--- src/rtl/aes_round_sequencer.sv ---
// AES round controller: sequences encrypt/decrypt stage handshakes and owns the state register.
// Optional handshake watchdog enabled by defining AES_SEQ_TIMEOUT_EN.
module aes_round_sequencer #(
  parameter int DW  = 128,
  parameter int NR  = 10,
  parameter int KSW = 4,
  parameter int TMO = 64
) (
  input  logic           clk_i,
  input  logic           rst_i,
  input  logic           en_i,
  input  logic           mode_i,
  input  logic [DW-1:0]  in_text_i,
  output logic [DW-1:0]  out_text_o,
  output logic           ry_o,
  output logic           busy_o,
  output logic [KSW-1:0] sel_key_o,
  output logic [DW-1:0]  text_o,
  input  logic [DW-1:0]  modified_text_i,
  output logic           add_en_o,
  output logic           sub_en_o,
  output logic           shift_en_o,
  output logic           mix_en_o,
  input  logic           add_ry_i,
  input  logic           sub_ry_i,
  input  logic           shift_ry_i,
  input  logic           mix_ry_i,
  output logic           err_o
);

  typedef enum logic [2:0] {S_IDLE, S_LOAD, S_REQ, S_GAP, S_DONE} state_e;
  typedef enum logic [1:0] {STG_ADD, STG_SUB, STG_SHIFT, STG_MIX} stage_e;

  localparam logic [KSW-1:0] NR_K = KSW'(NR);

  state_e         state_q, state_d;
  stage_e         stage_q, stage_d;
  logic           mode_q, mode_d;
  logic [KSW-1:0] round_q, round_d;
  logic [1:0]     phase_q, phase_d;
  logic [DW-1:0]  text_q, text_d;
  logic [KSW-1:0] sel_key_q, sel_key_d;
  logic [3:0]     en_q, en_d;
  logic           ry_q, ry_d;
  logic           busy_q, busy_d;
  logic           active_ry;
  logic           last_stage;
  logic           timeout;

  // Round 0 is the lone initial ADD; the final round has only three phases, ending in ADD.
  function automatic stage_e stage_of(input logic mode, input logic [KSW-1:0] round,
                                      input logic [1:0] phase);
    stage_e s;
    s = STG_ADD;
    if (round != '0) begin
      if (!mode) begin
        case (phase)
          2'd0:    s = STG_SUB;
          2'd1:    s = STG_SHIFT;
          2'd2:    s = (round == NR_K) ? STG_ADD : STG_MIX;
          default: s = STG_ADD;
        endcase
      end else begin
        case (phase)
          2'd0:    s = STG_SHIFT;
          2'd1:    s = STG_SUB;
          2'd2:    s = STG_ADD;
          default: s = STG_MIX;
        endcase
      end
    end
    return s;
  endfunction

  function automatic logic [KSW-1:0] key_of(input logic mode, input logic [KSW-1:0] round);
    return mode ? (NR_K - round) : round;
  endfunction

  always_comb begin
    case (stage_q)
      STG_ADD:   active_ry = add_ry_i;
      STG_SUB:   active_ry = sub_ry_i;
      STG_SHIFT: active_ry = shift_ry_i;
      default:   active_ry = mix_ry_i;
    endcase
  end

  assign last_stage = (round_q == NR_K) && (phase_q == 2'd2);

`ifdef AES_SEQ_TIMEOUT_EN
  localparam int TW = $clog2(TMO + 1);

  logic [TW-1:0] tmo_q, tmo_d;
  logic          err_q, err_d;

  // Counter idles at zero outside REQ, so every REQ entry starts a fresh window.
  always_comb begin
    tmo_d = (state_q == S_REQ) ? tmo_q + 1'b1 : '0;
    err_d = err_q;
    if (timeout)                      err_d = 1'b1;
    else if (state_q == S_IDLE && en_i) err_d = 1'b0;
  end

  assign timeout = (state_q == S_REQ) && !active_ry && (tmo_q == TW'(TMO - 1));

  always_ff @(posedge clk_i) begin
    if (rst_i) begin
      tmo_q <= '0;
      err_q <= 1'b0;
    end else begin
      tmo_q <= tmo_d;
      err_q <= err_d;
    end
  end

  assign err_o = err_q;
`else
  assign timeout = 1'b0;
  assign err_o   = 1'b0;
`endif

  // NOTE: every signal assigned here gets a default first so no latch is inferred.
  always_comb begin
    state_d = state_q;
    mode_d  = mode_q;
    round_d = round_q;
    phase_d = phase_q;
    text_d  = text_q;
    case (state_q)
      S_IDLE: begin
        if (en_i) begin
          state_d = S_LOAD;
          mode_d  = mode_i;
          text_d  = in_text_i;
          round_d = '0;
          phase_d = '0;
        end
      end
      S_LOAD: state_d = S_REQ;
      S_REQ: begin
        if (active_ry) begin
          text_d  = modified_text_i;
          state_d = S_GAP;
        end else if (timeout) begin
          state_d = S_IDLE;
        end
      end
      S_GAP: begin
        if (last_stage) begin
          state_d = S_DONE;
        end else begin
          state_d = S_REQ;
          if (round_q == '0 || phase_q == 2'd3) begin
            round_d = round_q + 1'b1;
            phase_d = '0;
          end else begin
            phase_d = phase_q + 2'd1;
          end
        end
      end
      S_DONE:  if (!en_i) state_d = S_IDLE;
      default: state_d = S_IDLE;
    endcase
  end

  // Outputs are computed from the next state so they appear registered with it.
  always_comb begin
    stage_d   = stage_of(mode_d, round_d, phase_d);
    en_d      = '0;
    sel_key_d = sel_key_q;
    if (state_d == S_REQ) begin
      en_d = 4'b0001 << stage_d;
      if (stage_d == STG_ADD) sel_key_d = key_of(mode_d, round_d);
    end
    ry_d   = (state_d == S_DONE);
    busy_d = (state_d == S_LOAD) || (state_d == S_REQ) || (state_d == S_GAP);
  end

  // NOTE: sequential state uses non-blocking assignments so all registers update together.
  always_ff @(posedge clk_i) begin
    if (rst_i) begin
      state_q   <= S_IDLE;
      stage_q   <= STG_ADD;
      mode_q    <= 1'b0;
      round_q   <= '0;
      phase_q   <= '0;
      text_q    <= '0;
      sel_key_q <= '0;
      en_q      <= '0;
      ry_q      <= 1'b0;
      busy_q    <= 1'b0;
    end else begin
      state_q   <= state_d;
      stage_q   <= stage_d;
      mode_q    <= mode_d;
      round_q   <= round_d;
      phase_q   <= phase_d;
      text_q    <= text_d;
      sel_key_q <= sel_key_d;
      en_q      <= en_d;
      ry_q      <= ry_d;
      busy_q    <= busy_d;
    end
  end

  assign {mix_en_o, shift_en_o, sub_en_o, add_en_o} = en_q;
  assign ry_o       = ry_q;
  assign busy_o     = busy_q;
  assign sel_key_o  = sel_key_q;
  assign text_o     = text_q;
  assign out_text_o = text_q;

endmodule

--- config.mk ---
export PLATFORM = asap7
export DESIGN_NAME = aes_round_sequencer
export DESIGN_NICKNAME = d
export VERILOG_FILES = /design/src/rtl/aes_round_sequencer.sv
export SDC_FILE = /design/constraint.sdc
export NUM_CORES = 1
export LEC_CHECK = 0
export ABC_AREA = 0
export BUFFER_PORTS_ARGS = -buffer_cell BUFx2_ASAP7_75t_R
export CORE_AREA = 1 1 17.3 17.5
export CORNER = BC
export DETAILED_ROUTE_END_ITERATION = 10
export DIE_AREA = 0 0 18.3 18.5
export PLACE_DENSITY = 0.83
export SYNTH_ARGS = -nofsm -noshare
export SYNTH_HDL_FRONTEND = slang
export SYNTH_SLANG_ARGS = --single-unit
--- constraint.sdc ---
# times in ps, capacitances in fF
create_clock -name clk_i -period 624 [get_ports clk_i]
set_input_delay 124.8 -clock clk_i [delete_from_list [all_inputs] [get_ports clk_i]]
set_output_delay 124.8 -clock clk_i [all_outputs]
set_load 0.5 [all_outputs]
--- asap7_excerpts/config.mk ---
# From asap7/config.mk (excerpt)
# A value set with ?= is a default, which the design's own settings replace.
export DONT_USE_CELLS          = *x1p*_ASAP7* *xp*_ASAP7*
export DONT_USE_CELLS          += SDF* ICG*
export IO_PLACER_H             ?= M4
export IO_PLACER_V             ?= M5
export PLACE_DENSITY ?= 0.60
export MIN_ROUTING_LAYER       ?= M2
export MIN_CLK_ROUTING_LAYER   ?= M4
export MAX_ROUTING_LAYER       ?= M7
--- asap7_excerpts/tech.lef ---
# From asap7/lef/asap7_tech_1x_201209.lef (excerpt)
LAYER M1
  TYPE ROUTING ;
  DIRECTION VERTICAL ;
  PITCH 0.036 ;
  WIDTH 0.018 ;
END M1
LAYER M2
  TYPE ROUTING ;
  DIRECTION HORIZONTAL ;
  WIDTH 0.018 ;
  PITCH 0.045 0.036 ;
END M2
LAYER M3
  TYPE ROUTING ;
  DIRECTION VERTICAL ;
  PITCH 0.036 ;
  WIDTH 0.018 ;
END M3
LAYER M4
  TYPE ROUTING ;
  DIRECTION HORIZONTAL ;
  PITCH 0.048 ;
  WIDTH 0.024 ;
END M4
LAYER M5
  TYPE ROUTING ;
  DIRECTION VERTICAL ;
  PITCH 0.048 ;
  WIDTH 0.024 ;
END M5
LAYER M6
  TYPE ROUTING ;
  DIRECTION HORIZONTAL ;
  PITCH 0.064 ;
  WIDTH 0.032 ;
END M6
LAYER M7
  TYPE ROUTING ;
  DIRECTION VERTICAL ;
  PITCH 0.064 ;
  WIDTH 0.032 ;
  TYPE ROUTING ;
  DIRECTION VERTICAL ;
END M7
# From asap7/lef/asap7sc7p5t_28_R_1x_220121a.lef (excerpt)
SITE asap7sc7p5t
  CLASS CORE ;
  SIZE 0.054 BY 0.270 ;
END asap7sc7p5t
--- asap7_excerpts/setRC.tcl ---
# From asap7/setRC.tcl (excerpt)
# Resistance in kohm and capacitance in fF, per um of wire. Final timing uses extracted values instead.
set_layer_rc -layer M2 -resistance 4.62311E-02 -capacitance 1.84542E-01
set_layer_rc -layer M3 -resistance 3.63251E-02 -capacitance 1.53955E-01
set_layer_rc -layer M4 -resistance 2.03083E-02 -capacitance 1.89434E-01
set_layer_rc -layer M5 -resistance 1.93005E-02 -capacitance 1.71593E-01
set_layer_rc -layer M6 -resistance 1.18619E-02 -capacitance 1.76146E-01
set_layer_rc -layer M7 -resistance 1.25311E-02 -capacitance 1.47030E-01
set_wire_rc -signal -resistance 3.23151E-02 -capacitance 1.73323E-01
set_wire_rc -clock -resistance 5.13971E-02 -capacitance 1.44549E-01
--- asap7_excerpts/cells.lib ---
/* Parts of the Liberty data used for synthesis and timing (excerpt, values as in the source). It
   holds, for a selection of cell families, the type with the most instances after synthesis of the
   first run. Some cells of the worst setup path after synthesis of the first run are included.
   Delay tables are given for some arcs of that path. Of an arc's conditions, only those that set
   its delay on the path are kept. The other tables are samples, cut to their first index points.
   Units and nominal conditions, the same in each file, are given once. Everything else is left out.
   */
/* asap7/lib/NLDM/asap7sc7p5t_AO_RVT_FF_nldm_211120.lib.gz */
library (asap7sc7p5t_AO_RVT_FF_nldm_211120) {
  delay_model : table_lookup;
  capacitive_load_unit (1,ff);
  leakage_power_unit : "1pW";
  time_unit : "1ps";
  voltage_unit : "1V";
  input_threshold_pct_fall : 50;
  input_threshold_pct_rise : 50;
  nom_temperature : 0;
  nom_voltage : 0.77;
  output_threshold_pct_fall : 50;
  output_threshold_pct_rise : 50;
  slew_lower_threshold_pct_fall : 10;
  slew_lower_threshold_pct_rise : 10;
  slew_upper_threshold_pct_fall : 90;
  slew_upper_threshold_pct_rise : 90;
  operating_conditions (PVT_0P77V_0C) {
    process : 1;
    temperature : 0;
    voltage : 0.77;
  }
  cell (AO21x1_ASAP7_75t_R) {
    area : 0.08748;
    leakage_power () {
      value : 82.0151;
    }
    pin (Y) {
      direction : output;
      function : "(A1 * A2) + (B)";
      max_capacitance : 46.08;
    }
    pin (A1) {
      direction : input;
      capacitance : 0.620008;
    }
    pin (A2) {
      direction : input;
      capacitance : 0.634173;
    }
    pin (B) {
      direction : input;
      capacitance : 0.634463;
    }
  }
}
/* asap7/lib/NLDM/asap7sc7p5t_INVBUF_RVT_FF_nldm_220122.lib.gz */
library (asap7sc7p5t_INVBUF_RVT_FF_nldm_211120) {
  power_lut_template (power_template_7x7_x1) {
    variable_1 : input_transition_time;
    variable_2 : total_output_net_capacitance;
  }
  cell (BUFx2_ASAP7_75t_R) {
    area : 0.0729;
    leakage_power () {
      value : 86.9786;
    }
    pin (Y) {
      direction : output;
      function : "A";
      max_capacitance : 92.16;
      internal_power () {
        related_pin : "A";
        rise_power (power_template_7x7_x1) {
          index_1 ("5, 10");
          index_2 ("1.44, 2.88, 5.76");
          values ( \
            "0.225307, 0.235589, 0.246502", \
            "0.218563, 0.227516, 0.237905" \
          );
        }
      }
    }
    pin (A) {
      direction : input;
      capacitance : 0.577042;
    }
  }
  cell (INVx1_ASAP7_75t_R) {
    area : 0.04374;
    leakage_power () {
      value : 32.6162;
    }
    pin (Y) {
      direction : output;
      function : "!A";
      max_capacitance : 46.08;
    }
    pin (A) {
      direction : input;
      capacitance : 0.683716;
    }
  }
}
/* asap7/lib/NLDM/asap7sc7p5t_OA_RVT_FF_nldm_211120.lib.gz */
library (asap7sc7p5t_OA_RVT_FF_nldm_211120) {
  lu_table_template (delay_template_7x7_x1) {
    variable_1 : input_net_transition;
    variable_2 : total_output_net_capacitance;
  }
  cell (OA211x2_ASAP7_75t_R) {
    area : 0.11664;
    pin (Y) {
      direction : output;
      function : "(A1 * B * C) + (A2 * B * C)";
      max_capacitance : 92.16;
      timing () {
        related_pin : "B";
        timing_sense : positive_unate;
        timing_type : combinational;
        when : "(A1 * A2 * C)";
        cell_fall (delay_template_7x7_x1) {
          index_1 ("5, 10, 20, 40, 80, 160, 320");
          index_2 ("1.44, 2.88, 5.76, 11.52, 23.04, 46.08, 92.16");
          values ( \
            "25.5709, 28.4498, 33.0229, 40.6906, 54.6497, 81.6411, 135.344", \
            "27.1545, 30.0301, 34.6137, 42.2793, 56.2518, 83.2508, 136.919", \
            "30.2822, 33.1619, 37.7473, 45.4664, 59.4371, 86.4662, 140.152", \
            "37.2423, 40.0897, 44.6696, 52.339, 66.1468, 93.1346, 146.809", \
            "48.6831, 51.7503, 56.5542, 64.3494, 78.3568, 105.297, 158.872", \
            "65.2794, 68.6959, 73.9071, 82.1731, 96.3258, 123.216, 176.919", \
            "90.0987, 93.9446, 99.7867, 108.586, 123.282, 150.49, 204.032" \
          );
        }
      }
    }
    pin (A1) {
      direction : input;
      capacitance : 0.541166;
    }
    pin (A2) {
      direction : input;
      capacitance : 0.570419;
    }
    pin (B) {
      direction : input;
      capacitance : 0.437017;
    }
    pin (C) {
      direction : input;
      capacitance : 0.447261;
    }
  }
}
/* asap7/lib/NLDM/asap7sc7p5t_SIMPLE_RVT_FF_nldm_211120.lib.gz */
library (asap7sc7p5t_SIMPLE_RVT_FF_nldm_250407) {
  lu_table_template (delay_template_7x7) {
    variable_1 : input_net_transition;
    variable_2 : total_output_net_capacitance;
  }
  cell (AND2x2_ASAP7_75t_R) {
    area : 0.08748;
    cell_leakage_power : 91.3895;
    leakage_power () {
      value : 91.3895;
    }
    pin (Y) {
      direction : output;
      function : "(A * B)";
      max_capacitance : 92.16;
    }
    pin (A) {
      direction : input;
      capacitance : 0.565527;
    }
    pin (B) {
      direction : input;
      capacitance : 0.577011;
    }
  }
  cell (OR5x1_ASAP7_75t_R) {
    area : 0.11664;
    pin (Y) {
      direction : output;
      function : "(A) + (B) + (C) + (D) + (E)";
      max_capacitance : 46.08;
      timing () {
        related_pin : "A";
        timing_sense : positive_unate;
        timing_type : combinational;
        cell_fall (delay_template_7x7) {
          index_1 ("5, 10, 20, 40, 80, 160, 320");
          index_2 ("0.72, 1.44, 2.88, 5.76, 11.52, 23.04, 46.08");
          values ( \
            "24.8194, 27.9999, 33.1568, 41.6579, 56.3827, 83.6684, 137.092", \
            "25.8202, 29.002, 34.1527, 42.6577, 57.3906, 84.6676, 138.089", \
            "28.3299, 31.511, 36.6507, 45.1517, 59.8698, 87.1713, 140.596", \
            "33.325, 36.5633, 41.723, 50.2192, 64.9971, 92.2677, 145.692", \
            "40.8286, 43.9722, 49.1674, 57.8134, 72.8704, 100.342, 153.745", \
            "52.126, 55.4229, 60.6812, 69.2225, 84.1494, 111.89, 165.642", \
            "69.5679, 73.1669, 78.7508, 87.554, 102.501, 129.991, 183.79" \
          );
        }
      }
    }
    pin (A) {
      direction : input;
      capacitance : 0.56734;
    }
    pin (B) {
      direction : input;
      capacitance : 0.522478;
    }
    pin (C) {
      direction : input;
      capacitance : 0.520474;
    }
    pin (D) {
      direction : input;
      capacitance : 0.52088;
    }
    pin (E) {
      direction : input;
      capacitance : 0.561649;
    }
  }
}
/* asap7/lib/NLDM/asap7sc7p5t_SEQ_RVT_FF_nldm_220123.lib */
library (asap7sc7p5t_SEQ_RVT_FF_nldm_220123) {
  power_lut_template (passive_power_template_7x1) {
    variable_1 : input_transition_time;
  }
  cell (DFFHQNx1_ASAP7_75t_R) {
    area : 0.2916;
    leakage_power () {
      value : 150.698;
    }
    pin (QN) {
      direction : output;
      function : "IQN";
      max_capacitance : 46.08;
    }
    pin (CLK) {
      direction : input;
      capacitance : 0.52201;
      internal_power () {
        when : "(!D * !QN)";
        fall_power (passive_power_template_7x1) {
          index_1 ("5, 10, 20");
          values ( \
            "0.729938, 0.724046, 0.718802" \
          );
        }
      }
    }
    pin (D) {
      direction : input;
      capacitance : 0.62135;
    }
    ff (IQN,IQNN) {
      clocked_on : "CLK";
      next_state : "!D";
    }
  }
}
== Word level (Yosys, flattened, before mapping) ==
Index checks and enable logic that the tools add are counted.

* Register bits after elaboration: 150
* Input port bits: 264
* Output and inout port bits: 267
* Logic and storage cells: 72

* Add/sub/neg operators: 3
* Eq/ne operators: 18
* Shifts and indexed selects: 1
* Muxes and demuxes: 25
* Bitwise gates (word level): 1
* Reductions and logical operators: 14

{| class="wikitable"
|+ Operators by type and width
! kind !! count
|-
| two-way mux 128 bit || 2
|-
| case mux 128 bit (2 select lines) || 1
|-
| two-way mux 4 bit || 4
|-
| case mux 3 bit (5 select lines) || 1
|-
| == test 3 x 2 -> 1 bit (second input constant) || 4
|-
| two-way mux 2 bit || 6
|-
| two-way mux 3 bit || 4
|-
| case mux 2 bit (3 select lines) || 2
|-
| == test 2 bit (second input constant) || 4
|-
| == test 4 bit (second input constant) || 2
|-
| case mux 4 bit (2 select lines) || 1
|-
| == test 3 x 1 -> 1 bit (second input constant) || 2
|-
| == test 3 bit (second input constant) || 2
|-
| zero test 2 bit || 3
|-
| adder 4 x 1 -> 4 bit (second input constant) || 1
|-
| == test 2 x 1 -> 1 bit (second input constant) || 2
|-
| zero test 4 bit || 1
|-
| != test 2 bit (second input constant) || 2
|-
| case mux 2 bit (2 select lines) || 1
|-
| nonzero test 4 bit || 1
|-
| << shifter 1 x 2 -> 4 bit (first input constant) || 1
|-
| subtractor 4 bit (first input constant) || 1
|-
| zero test 3 bit || 1
|-
| logical OR 1 bit || 3
|-
| 9 further kinds || 10
|}

== Depth between registers and ports, before layout ==
Gate-level depths: netlist of the first run.

* Depth after elaboration: 12
* Mapped depth: 11
* Depth with buffers taken out: 8

== Worst setup path before layout of the first run ==
OpenSTA, ideal clock, no wires.

* Path kind: in2reg
* Start: in en_i
* End: reg sel_key_q[1], in the netlist sel_key_o[1]
* Library setup time: 10.1 ps
* Arrival time: 349.6 ps
* Required time: 613.9 ps
* Path slack: 264.3 ps
* Cell stages on the path: 9
* Path buffers: 1
* Cells stage by stage: AND4x1 BUFx6f AO31x2 OA21x2 OA211x2 AND4x1 AOI211x1 OR5x1 OA211x2

* Longest elaborated chain between the ends: 9
* Elaborated cells on any way between the ends: 24
* Classes of those cells: add/sub (1); eq/ne (4); mux (15); reduce/logical (4)

{| class="wikitable"
|+ RTL lines
! what !! line !! source
|-
| from (decl) || 11 || <nowiki>input logic en_i,</nowiki>
|-
| two-way mux 4 bit || 131 || <nowiki>if (en_i) begin</nowiki>
|-
| case mux 4 bit (2 select lines) || 129 || <nowiki>case (state_q)</nowiki>
|-
| == test 4 bit || 60 || <nowiki>2'd2: s = (round == NR_K) ? STG_ADD : STG_MIX;</nowiki>
|-
| two-way mux 2 bit || 60 ||
|-
| case mux 2 bit (3 select lines) || 57 || <nowiki>case (phase)</nowiki>
|-
| two-way mux 2 bit || 56 || <nowiki>if (!mode) begin</nowiki>
|-
| two-way mux 2 bit || 55 || <nowiki>if (round != '0) begin</nowiki>
|-
| zero test 2 bit || 173 || <nowiki>if (stage_d == STG_ADD) sel_key_d = key_of(mode_d, round_d);</nowiki>
|-
| AND reduction 2 bit (no source line) || n/a ||
|-
| to (signal assigned) || 199 || <nowiki>sel_key_q <= sel_key_d;</nowiki>
|-
| to (decl) || 42 || <nowiki>logic [KSW-1:0] sel_key_q, sel_key_d;</nowiki>
|}

Parallel ways exist; a longest one is shown, timed or not.
A chain may end at the register's enable or synchronous reset.

== Final worst setup path of the first run ==
* Start: reg state_q[1]
* End: reg text_q[122], in the netlist out_text_o[122]

* Longest elaborated chain between the ends: 3
* Elaborated cells on any way between the ends: 7
* Classes of those cells: eq/ne (3); mux (1); reduce/logical (3)

{| class="wikitable"
|+ RTL lines
! what !! line !! source
|-
| from (decl) || 36 || <nowiki>state_e state_q, state_d;</nowiki>
|-
| from (signal assigned) || 193 || <nowiki>state_q <= state_d;</nowiki>
|-
| == test 3 x 2 -> 1 bit / zero test 3 bit (equally long branches) || 129 ||
|-
| != test 2 bit (no source line) / nonzero test 2 bit (equally long branches) || n/a ||
|-
| AND reduction 3 bit (no source line) || n/a ||
|-
| to (signal assigned) || 198 || <nowiki>text_q <= text_d;</nowiki>
|-
| to (decl) || 41 || <nowiki>logic [DW-1:0] text_q, text_d;</nowiki>
|}

Parallel ways exist; a longest one is shown, timed or not.

== Cells and area after synthesis of the first run, for the excerpt's cell types ==
{| class="wikitable"
|+ Cells by type
! cell type !! count !! area (µm²)
|-
| BUFx2 || 216 || 15.746
|-
| INVx1 || 151 || 6.605
|-
| DFFHQNx1 || 149 || 43.448
|-
| AND2x2 || 139 || 12.160
|-
| AO21x1 || 136 || 11.897
|-
| OA211x2 || 133 || 15.513
|-
| OR5x1 || 6 || 0.700
|-
| other types (22) || 206 || 19.741
|-
| all cells || 1136 || 125.811
|}

== Slew, load and delay along the worst setup path after synthesis of the first run ==
OpenSTA, ideal clock, no wires.

* Path kind: in2reg
* Arrival at the input port: 124.8 ps

{| class="wikitable"
|+ Arc by arc
! cell type !! timing arc !! edges !! input slew (ps) !! output load (fF) !! cell delay (ps)
|-
| AND4x1 || D -> Y || rise -> rise || 0.0 || 1.33 || 23.4
|-
| BUFx6f || A -> Y || rise -> rise || 14.1 || 6.83 || 16.0
|-
| AO31x2 || B -> Y || rise -> rise || 10.3 || 4.19 || 23.7
|-
| OA21x2 || B -> Y || rise -> rise || 17.6 || 1.22 || 18.1
|-
| OA211x2 || A2 -> Y || rise -> rise || 8.3 || 2.53 || 21.9
|-
| AND4x1 || A -> Y || rise -> rise || 13.7 || 0.98 || 22.2
|-
| AOI211x1 || A2 -> Y || rise -> fall || 12.2 || 6.40 || 36.7
|-
| OR5x1 || A -> Y || fall -> fall || 66.2 || 0.43 || 37.0
|-
| OA211x2 || B -> Y || fall -> fall || 10.7 || 0.62 || 25.7
|}

* Arrival time: 349.6 ps
* Required time: 613.9 ps
* Path slack: 264.3 ps

==> results.txt, run 1 <==
H-tree levels - 4
Synth area leader - DFFHQNx1
final WL - 3648 um
total iterations of the first detailed-routing run - 4
Area contributors post-synth - DFFHQNx1, BUFx2, OA211x2
GRT Total Usage - 12.30%
Req. time, crit path - 681 ps
fraction of registers with async set/reset - 0%
worst-path maximum fanout - 74
post-DP HPWL - 2779 um
Rows - 60
area share of the largest cell type after synthesis - 34.53%
post-route insts no fill - 1,599
post-CTS setup buffers - 0
via-per-instance ratio - 7.128
Num CTS Buffers - 17
static leakage - 104.3 nW
Critical Path Start Type - register
reg2reg path depth - 7
CTS Buffer Depth - 2
vias in the first global route - 10.23k
Worst Hold End - sel_key_o[2]$_SDFFE_PP0P_
# hold bufs at CTS - 0
Wirelength per Cell - 2.281 um
crit path time final - 412.4 ps
Post-route DRC - 0
Area after DPL - 152.0 um^2
largest net degree at the start of global routing - 131
hold depth - 2
dpl cells - 1,568
antenna fix cells - 0
routed vias - 11.40k
Chip Height - 18.50 um
Synth cell types - 29
CP max-delay cell - AND3x2
worst hold path startpoint - sel_key_o[2]$_SDFFE_PP0P_
post-synthesis sequential area ratio - 34.53%
most frequent CP cell - OA21x2
cell with the most instances after synthesis - BUFx2
#FFs+latches synth - 149
Clock transition at path regs - 13 ps
Hold WC Path Type - register to register
max frequency - 2425 MHz
Critical R2R Launch - state_q[1]$_SDFF_PP0_
worst clock skew - 4.741 ps
I/O Buffers - 529
post-cts repair resize count - 0
Fin Setup TNS - 0 ps
Initial Utilization - 47.78%
share of cells above drive strength 1 - 58.49%
pwr/cell area - 7574 nW/um^2
die area - 338.6 um^2
Syn Inst Count - 1,136
Post-synth top cells - BUFx2, INVx1, DFFHQNx1, AND2x2, AO21x1
Top FF cell, synth - DFFHQNx1
nets - 1,731
Worst Setup End Kind - register
fin crit share - 66.08%
DRT antenna net count - 0
I/O pins - 531
crit path DAT - 470 ps
root buffer cell - BUFx4
Final Max Slew Viols - 0
die width - 18.30 um
Core ar. - 263.3 um^2
Worst path max stage delay - 75 ps
synthesized area - 125.8 um^2
Max IR drop VDD - 2.774 mV
DR iter-0 viols - 344
post-layout util - 59.97%
worst skew pair latency - 62 ps
Mapped Nets - 1,400
Worst-Margin Slew - 260.6 ps
Final Hold Vio Count - 0
first-pass GRT wire length - 5449 um
Relative slew margins - 18.55%
GP Congestion - 0.5779
CP Cell Sequence - INVx1, AND3x2, OA21x2, OA21x2, NOR2x2, BUFx3, OA211x2
Crit Path Category - register to register
status - finished, final reports clean
FF-to-FF End - out_text_o[122]$_SDFFE_PP0P_
Mapped Avg Cell Area - 0.1107 um^2
Syn. warnings - 1
clock sinks - 149
Final Cell Area - 157.9 um^2
max cap viols - 0
RSZ-0062 raised after global routing - no
# fillers - 1,426
P&R area growth vs syn - 25.52%
final setup violation count - 0
CTS tree - done
grt total ovfl - 0
reg-to-reg setup timing slack - 212 ps
Setup crit start - state_q[1]$_SDFF_PP0_
## area by class of cell
cell class / instances / area [um^2] / share of cell area (%)
Multi-Input combinational cell: 609 / 59.02 / 37.37
Sequential cell: 149 / 43.45 / 27.51
Timing Repair Buffer: 536 / 39.29 / 24.88
Inverter: 153 / 6.736 / 4.266
Clock buffer: 21 / 4.432 / 2.807
Tap cell: 120 / 3.499 / 2.216
Clock inverter: 10 / 1.443 / 0.9140
Tie cell: 1 / 0.04374 / 0.02770
## cell usage in the layout (no fill, tap or decap), drive strengths merged
cell type,n
BUF,557
INV,161
DFFHQN,149
AND2,139
AO21,136
OR3,134
OA211,133
NOR2,11
OA21,10
AND3,8
OR5,6
OR4,6
AND4,5
OAI21,4
XNOR2,4
NAND2,2
OR2,2
AO31,2
NOR3,2
CKINVDC,2
NAND3,1
OA31,1
AOI211,1
AOI221,1
AOI21,1
TIELO,1
## state kept, by name, summed over array words and instances, names as in the netlist
name and flops:
phase_q 2, busy_o 1, out_text_o 128, stage_q 2, sel_key_o 4, round_q 4, en_q 4, state_q 3
mode_q 1
## kinds of logic (layout without fill, tap and decap cells)
kind of cell,count (synthesis),after routing,synth area share (%)
buffers and inverters,377,720,18.60
AOI/OAI and AO/OA,289,289,23.91
xor gates and xnor gates,4,4,0.5099
and+or+nand+nor,316,316,22.41
other,1,1,0.03477
DFF,149,149,34.53
## power by group
group          switching, mW  internal [mW]  total [mW]
registers             0.0129          0.423       0.436
logic                  0.161          0.228       0.390
clock network          0.159          0.212       0.371
## per-stage QoR
stage | power [mW] | setup slack (ps) | hold WS [ps]
after floorplan | 0.7237 | 264.3 | 46.89
after global placement | 0.8286 | 187.7 | 50.12
after detailed placement | 0.8316 | 186.0 | 50.07
after CTS | 1.195 | 226.1 | 51.30
after global routing | 1.225 | 202.3 | 52.56
final | 1.196 | 211.6 | 52.36
## worst max-delay path: cells and delay by family, from the launching register on
family	cells	cell delay [ps]
and+or+nand+nor	2	109
AOI/OAI and AO/OA	3	98
DFF	1	57
buffers and inverters	2	80
## metal layers
metal / part of all wire, % / vias to the layer above / routed length, um / track usage (%)
M2: 34 / 5752 / 1237 / 27.63
M1: - / 4314 / - / -
M6: 0 / 0 / 0 / 0
M4: 14 / 303 / 518 / 5.144
M3: 44 / 1026 / 1615 / 22.70
M5: 7.6 / 2 / 276 / 5.193
M7: 0 / - / 0 / 0
## how the worst max path moves through the flow
stage,to,cells past startpoint
floorplan,sel_key_o[1]$_SDFFE_PP0P_,9
global placement,out_text_o[124]$_SDFFE_PP0P_,6
detailed placement,out_text_o[123]$_SDFFE_PP0P_,6
CTS,out_text_o[120]$_SDFFE_PP0P_,7
global route,out_text_o[107]$_SDFFE_PP0P_,7
finish,out_text_o[122]$_SDFFE_PP0P_,7
(Power assumes the default switching activity.)
==> run 2, diff against run 1 <==
CORE_AREA = 1 1 20.3 16.6   (was 1 1 17.3 17.5)
DIE_AREA = 0 0 21.3 17.6   (was 0 0 18.3 18.5)
PLACE_DENSITY = 0.79   (was 0.83)
clock period = 370 ps   (was 624 ps; I/O delays follow)
==> run 2 against run 1 <==
Compared with the run above: the run now ends with max-slew violations unresolved; clock-buffer cell count grew 2; die area grew 11%; sequential power grew 68%; register-to-register slack lost 210 ps; first-iteration DRC count shrank 2.0%.
==> results.txt, run 2 (synthesized netlist as in run 1, its figures left out) <==
status - complete, but fails checks
failing checks - max-slew violations
Worst path max stage delay - 60 ps
grt total ovfl - 0
fin crit share - 99.75%
Req. time, crit path - 428 ps
via-per-instance ratio - 7.220
DR iter-0 viols - 337
GR Util M4 - 5.568%
Relative slew margins - -28.18%
Post-route DRC - 0
root buffer cell - BUFx4
Rows - 57
first-pass GRT wire length - 5521 um
vias in the first global route - 10.56k
max frequency - 2710 MHz
DRT antenna net count - 0
RSZ-0062 raised after global routing - no
die area - 374.9 um^2
crit path buf inv count - 2
cell family contributing the most delay on the critical path - simple AND/OR/NAND/NOR gates
Max IR drop VDD - 3.961 mV
Hold WC Path Type - input pin to register
post-layout util - 54.05%
# hold bufs at CTS - 0
Int Power - 1.550 mW
GRT Max-Usage Layer - M2
Final Max Slew Viols - 92
worst-path maximum fanout - 128
total iterations of the first detailed-routing run - 4
Largest register FFs - 128
Net Sw Power - 0.5821 mW
# fillers - 1,550
Wirelength per Cell - 2.333 um
worst clock skew - 4.617 ps
P&R area growth vs syn - 27.09%
static leakage - 106.3 nW
post-DP HPWL - 2842 um
CTS tree - done
GRT Total Usage - 11.42%
Final Cell Area - 159.9 um^2
Fin Setup TNS - 0 ps
worst skew pair latency - 63 ps
GP Congestion - 0.5926
clock sinks - 149
Clock power frac - 34.3%
I/O pins - 531
combinational power share - 31.2%
Critical Path Start Type - register
H-tree levels - 4
largest net degree at the start of global routing - 129
GR Layer Usage M3 - 20.60%
Worst Setup End Kind - register
Net Sw Frac - 27.30%
Chip Height - 17.60 um
max cap viols - 0
Num CTS Buffers - 17
post-CTS setup buffers - 0
die width - 21.30 um
Core ar. - 295.9 um^2
routed vias - 11.57k
post-cts repair resize count - 0
Area after DPL - 152.7 um^2
crit path time final - 369.1 ps
Final Hold Vio Count - 0
leading cell type in the layout, fill and taps excluded - BUFx2
CP Cell Sequence - INVx1, AND3x2, BUFx6f, AND2x2, AO21x1, OA211x2
share of cells above drive strength 1 - 58.74%
Crit Path Category - register to register
most frequent cells in the layout - BUFx2, INVx1, DFFHQNx1
Initial Utilization - 42.52%
Worst-Margin Slew - 410.2 ps
pwr/cell area - 13,340 nW/um^2
Total Power - 2.132 mW
crit path DAT - 428 ps
grt M2 use - 25.99%
final setup violation count - 0
CP max-delay cell - AND2x2
I/O Buffers - 529
share of power burned in registers - 34.4%
nets - 1,739
antenna fix cells - 0
CTS Buffer Depth - 2
Clock transition at path regs - 13 ps
final WL - 3738 um
==> run 2: cell types whose count changed in the layout (fill, tap and decap cells not counted) <==
cell,before,now
BUFx6f,2,5
BUFx24,2,4
BUFx2,530,529
CKINVDCx6p67,1,2
BUFx12,0,1
BUFx3,5,10
INVx6,3,4
INVx3,3,0
==> run 2: worst paths after layout <==
check	start	end	slack, ps	cells after the start
min reg2reg	sel_key_o[2]$_SDFFE_PP0P_	sel_key_o[2]$_SDFFE_PP0P_	48	2
min	rst_i	round_q[2]$_SDFF_PP0_	33	2
max	state_q[1]$_SDFF_PP0_	out_text_o[74]$_SDFFE_PP0P_	0.9	6
max reg2reg	state_q[1]$_SDFF_PP0_	out_text_o[74]$_SDFFE_PP0P_	0.9	6
==> run 2: worst reg2reg max path, delay by kind of cell (launching register included) <==
kind                   cells  stage delay [ps]
AND/OR/NAND/NOR            2              213
flip-flops                 1               59
buffers and inverters      2               54
AO/OA/AOI/OAI              2               39
==> run 2: layout make-up <==
class / instances / area (um^2) / area share [%]
repair buffers: 544 / 40.17 / 25.12
clock buffers: 23 / 5.468 / 3.419
tie cells: 1 / 0.04374 / 0.02735
clock inverters: 9 / 1.691 / 1.058
well taps: 114 / 3.324 / 2.079
flip-flops and latches: 149 / 43.45 / 27.17
inverters: 153 / 6.736 / 4.213
multi-input cells: 609 / 59.02 / 36.91
==> run 2: power by group through the flow <==
stage	clock [mW]	sequential, mW	combinational [mW]
after CTS	0.737	0.735	0.653
after global placement	0	0.753	0.645
after global routing	0.755	0.736	0.690
final	0.732	0.734	0.666
after floorplan	0	0.750	0.471
after detailed placement	0	0.753	0.650
==> run 2: per-stage QoR <==
step	setup slack (ps)	hold WS, ps	instances
global route	48.80	29.85	1602
global placement	38.96	48.85	1570
finish	0.9298	32.80	1602
floorplan	61.12	46.89	1136
CTS	59.05	29.77	1602
detailed placement	38.33	48.14	1570
==> run 2: metal layers <==
layer | vias to the layer above | wire length [um]
M7 | - | 0
M6 | 0 | 0
M3 | 1100 | 1587
M4 | 296 | 553
M1 | 4331 | -
M2 | 5840 | 1337
M5 | 0 | 259
==> run 3, diff against run 2 <==
BUFFER_PORTS_ARGS = unset   (was -buffer_cell BUFx2_ASAP7_75t_R)
CORE_AREA = 1 1 17.2 17.4   (was 1 1 20.3 16.6)
DIE_AREA = 0 0 18.2 18.4   (was 0 0 21.3 17.6)
DONT_BUFFER_PORTS = 1   (was unset)
PLACE_DENSITY = 0.68   (was 0.79)
REMOVE_ABC_BUFFERS = 1   (was unset)
==> run 3 against run 2 <==
Compared with the run above: the flow now finishes without violations; clock power is 5.1% lower; core utilization is 7.7 points lower; fmax is 21% higher; clock-buffer cell count is 1 higher; cell count is 33% lower; die area is 11% lower; combinational power is 33% lower; wire length is 20% lower; via count is 23% lower; clock skew is 0.93 ps lower; hold slack worse by 24 ps.
==> results.txt, run 3 (synthesized netlist as in run 1, its figures left out) <==
# fillers - 1,298
max frequency - 3266 MHz
DR iter-0 viols - 175
clock sinks - 149
worst skew pair latency - 62 ps
share of cells above drive strength 1 - 36.04%
status - finished, final reports clean
Core ar. - 261.6 um^2
max cap viols - 0
nets - 1,211
Worst Hold End - round_q[2]$_SDFF_PP0_
crit path buf inv count - 0
hold depth - 1
GP Congestion - 0.5820
Fin Setup TNS - 0 ps
total iterations of the first detailed-routing run - 5
Max IR drop VDD - 4.833 mV
Worst path max stage delay - 57 ps
dpl cells - 1,048
post-layout util - 46.33%
worst clock skew - 3.688 ps
GRT Total Usage - 10.26%
reg-to-reg setup timing slack - 64 ps
Total Power - 1.879 mW
vias in the first global route - 8,116
die width - 18.20 um
I/O Buffers - 0
Relative slew margins - 33.88%
grt total ovfl - 0
Hold WS - 9.111 ps
DRT antenna net count - 0
post-cts repair resize count - 0
largest net degree at the start of global routing - 75
leading cell type in the layout, fill and taps excluded - INVx1
most frequent cells in the layout - INVx1, DFFHQNx1, AND2x2
# hold bufs at CTS - 0
Area after DPL - 114.4 um^2
most frequent CP cell - OA211x2
Post-route DRC - 0
Final Hold Vio Count - 0
Wirelength per Cell - 2.786 um
post-DP HPWL - 2242 um
final setup violation count - 0
static leakage - 81.44 nW
post-place setup slack - 53.47 ps
worst hold path startpoint - rst_i
Worst Setup End Kind - register
Critical R2R Launch - round_q[0]$_SDFF_PP0_
CP Cell Sequence - AND4x1, NOR2x1, OR4x1, OA211x2, AND3x1, AOI221x1, NOR3x1, OA211x2
CP max-delay cell - DFFHQNx1
Clock transition at path regs - 13 ps
Rows - 60
Reg area - 43.45 um^2
Critical Path Start Type - register
cell family contributing the most delay on the critical path - simple AND/OR/NAND/NOR gates
final WL - 3009 um
Final WS setup - 63.82 ps
P&R area growth vs syn - -3.674%
Final Max Slew Viols - 0
die area - 334.9 um^2
fin crit share - 82.75%
via-per-instance ratio - 8.250
Chip Height - 18.40 um
pwr/cell area - 15,510 nW/um^2
Crit Path Category - register to register
H-tree levels - 4
crit path DAT - 365 ps
post-CTS setup buffers - 0
Largest register FFs - 128
Initial Utilization - 48.10%
routed vias - 8,910
Req. time, crit path - 429 ps
Num CTS Buffers - 17
crit path time final - 306.2 ps
Final Cell Area - 121.2 um^2
FF-to-FF End - sel_key_o[3]$_SDFFE_PP0P_
Hold WC Path Type - input pin to register
Worst-Margin Slew - 211.6 ps
CTS tree - done
CTS Buffer Depth - 2
first-pass GRT wire length - 4341 um
reg2reg path depth - 8
worst-path maximum fanout - 9
I/O pins - 531
antenna fix cells - 0
root buffer cell - BUFx4
Multi-input gate area - 59.02 um^2
RSZ-0062 raised after global routing - no
post-route insts no fill - 1,080
## run 3: changes by cell type in the layout (fill, tap and decap cells not counted)
cell	change
INVx3	+2
BUFx12	-1
INVx6	-3
BUFx3	+2
CKINVDCx5p33	+2
CKINVDCx6p67	-2
BUFx2	-527
BUFx6f	-1
## run 3: worst max path at each step
stage                               start                        end  slack (ps)  depth (start not counted)
floorplan           state_q[1]$_SDFF_PP0_         en_q[1]$_SDFF_PP0_        -439                          7
global placement                     en_i  sel_key_o[1]$_SDFFE_PP0P_          55                          8
detailed placement                   en_i  sel_key_o[1]$_SDFFE_PP0P_          53                          8
CTS                 round_q[0]$_SDFF_PP0_  sel_key_o[3]$_SDFFE_PP0P_          66                          8
finish              round_q[0]$_SDFF_PP0_  sel_key_o[3]$_SDFFE_PP0P_          64                          8
global route        round_q[0]$_SDFF_PP0_  sel_key_o[3]$_SDFFE_PP0P_          53                          8
## run 3: final cells by class
class                      instances  share of cell area, %
multi-input combinational        609                  48.70
sequential                       149                  35.85
inverter                         153                  5.558
clock buffer                      24                  4.439
tap                              120                  2.887
timing repair buffer              16                  1.347
clock inverter                     8                  1.179
tie                                1                0.03609
## run 3: power by group
group | internal, mW | total [mW] | leakage [nW] | switching, mW
logic | 0.233 | 0.449 | 51.6 | 0.216
clock network | 0.428 | 0.695 | 5.85 | 0.267
registers | 0.713 | 0.735 | 24.0 | 0.0221
## run 3: per-layer routing
layer	wire length [um]	up-vias	global-route usage, %
M7	0	-	0
M6	19	6	0.5068
M5	189	11	3.802
M4	554	338	7.680
M3	1292	910	18.77
M2	952	4370	20.43
M1	-	3275	-
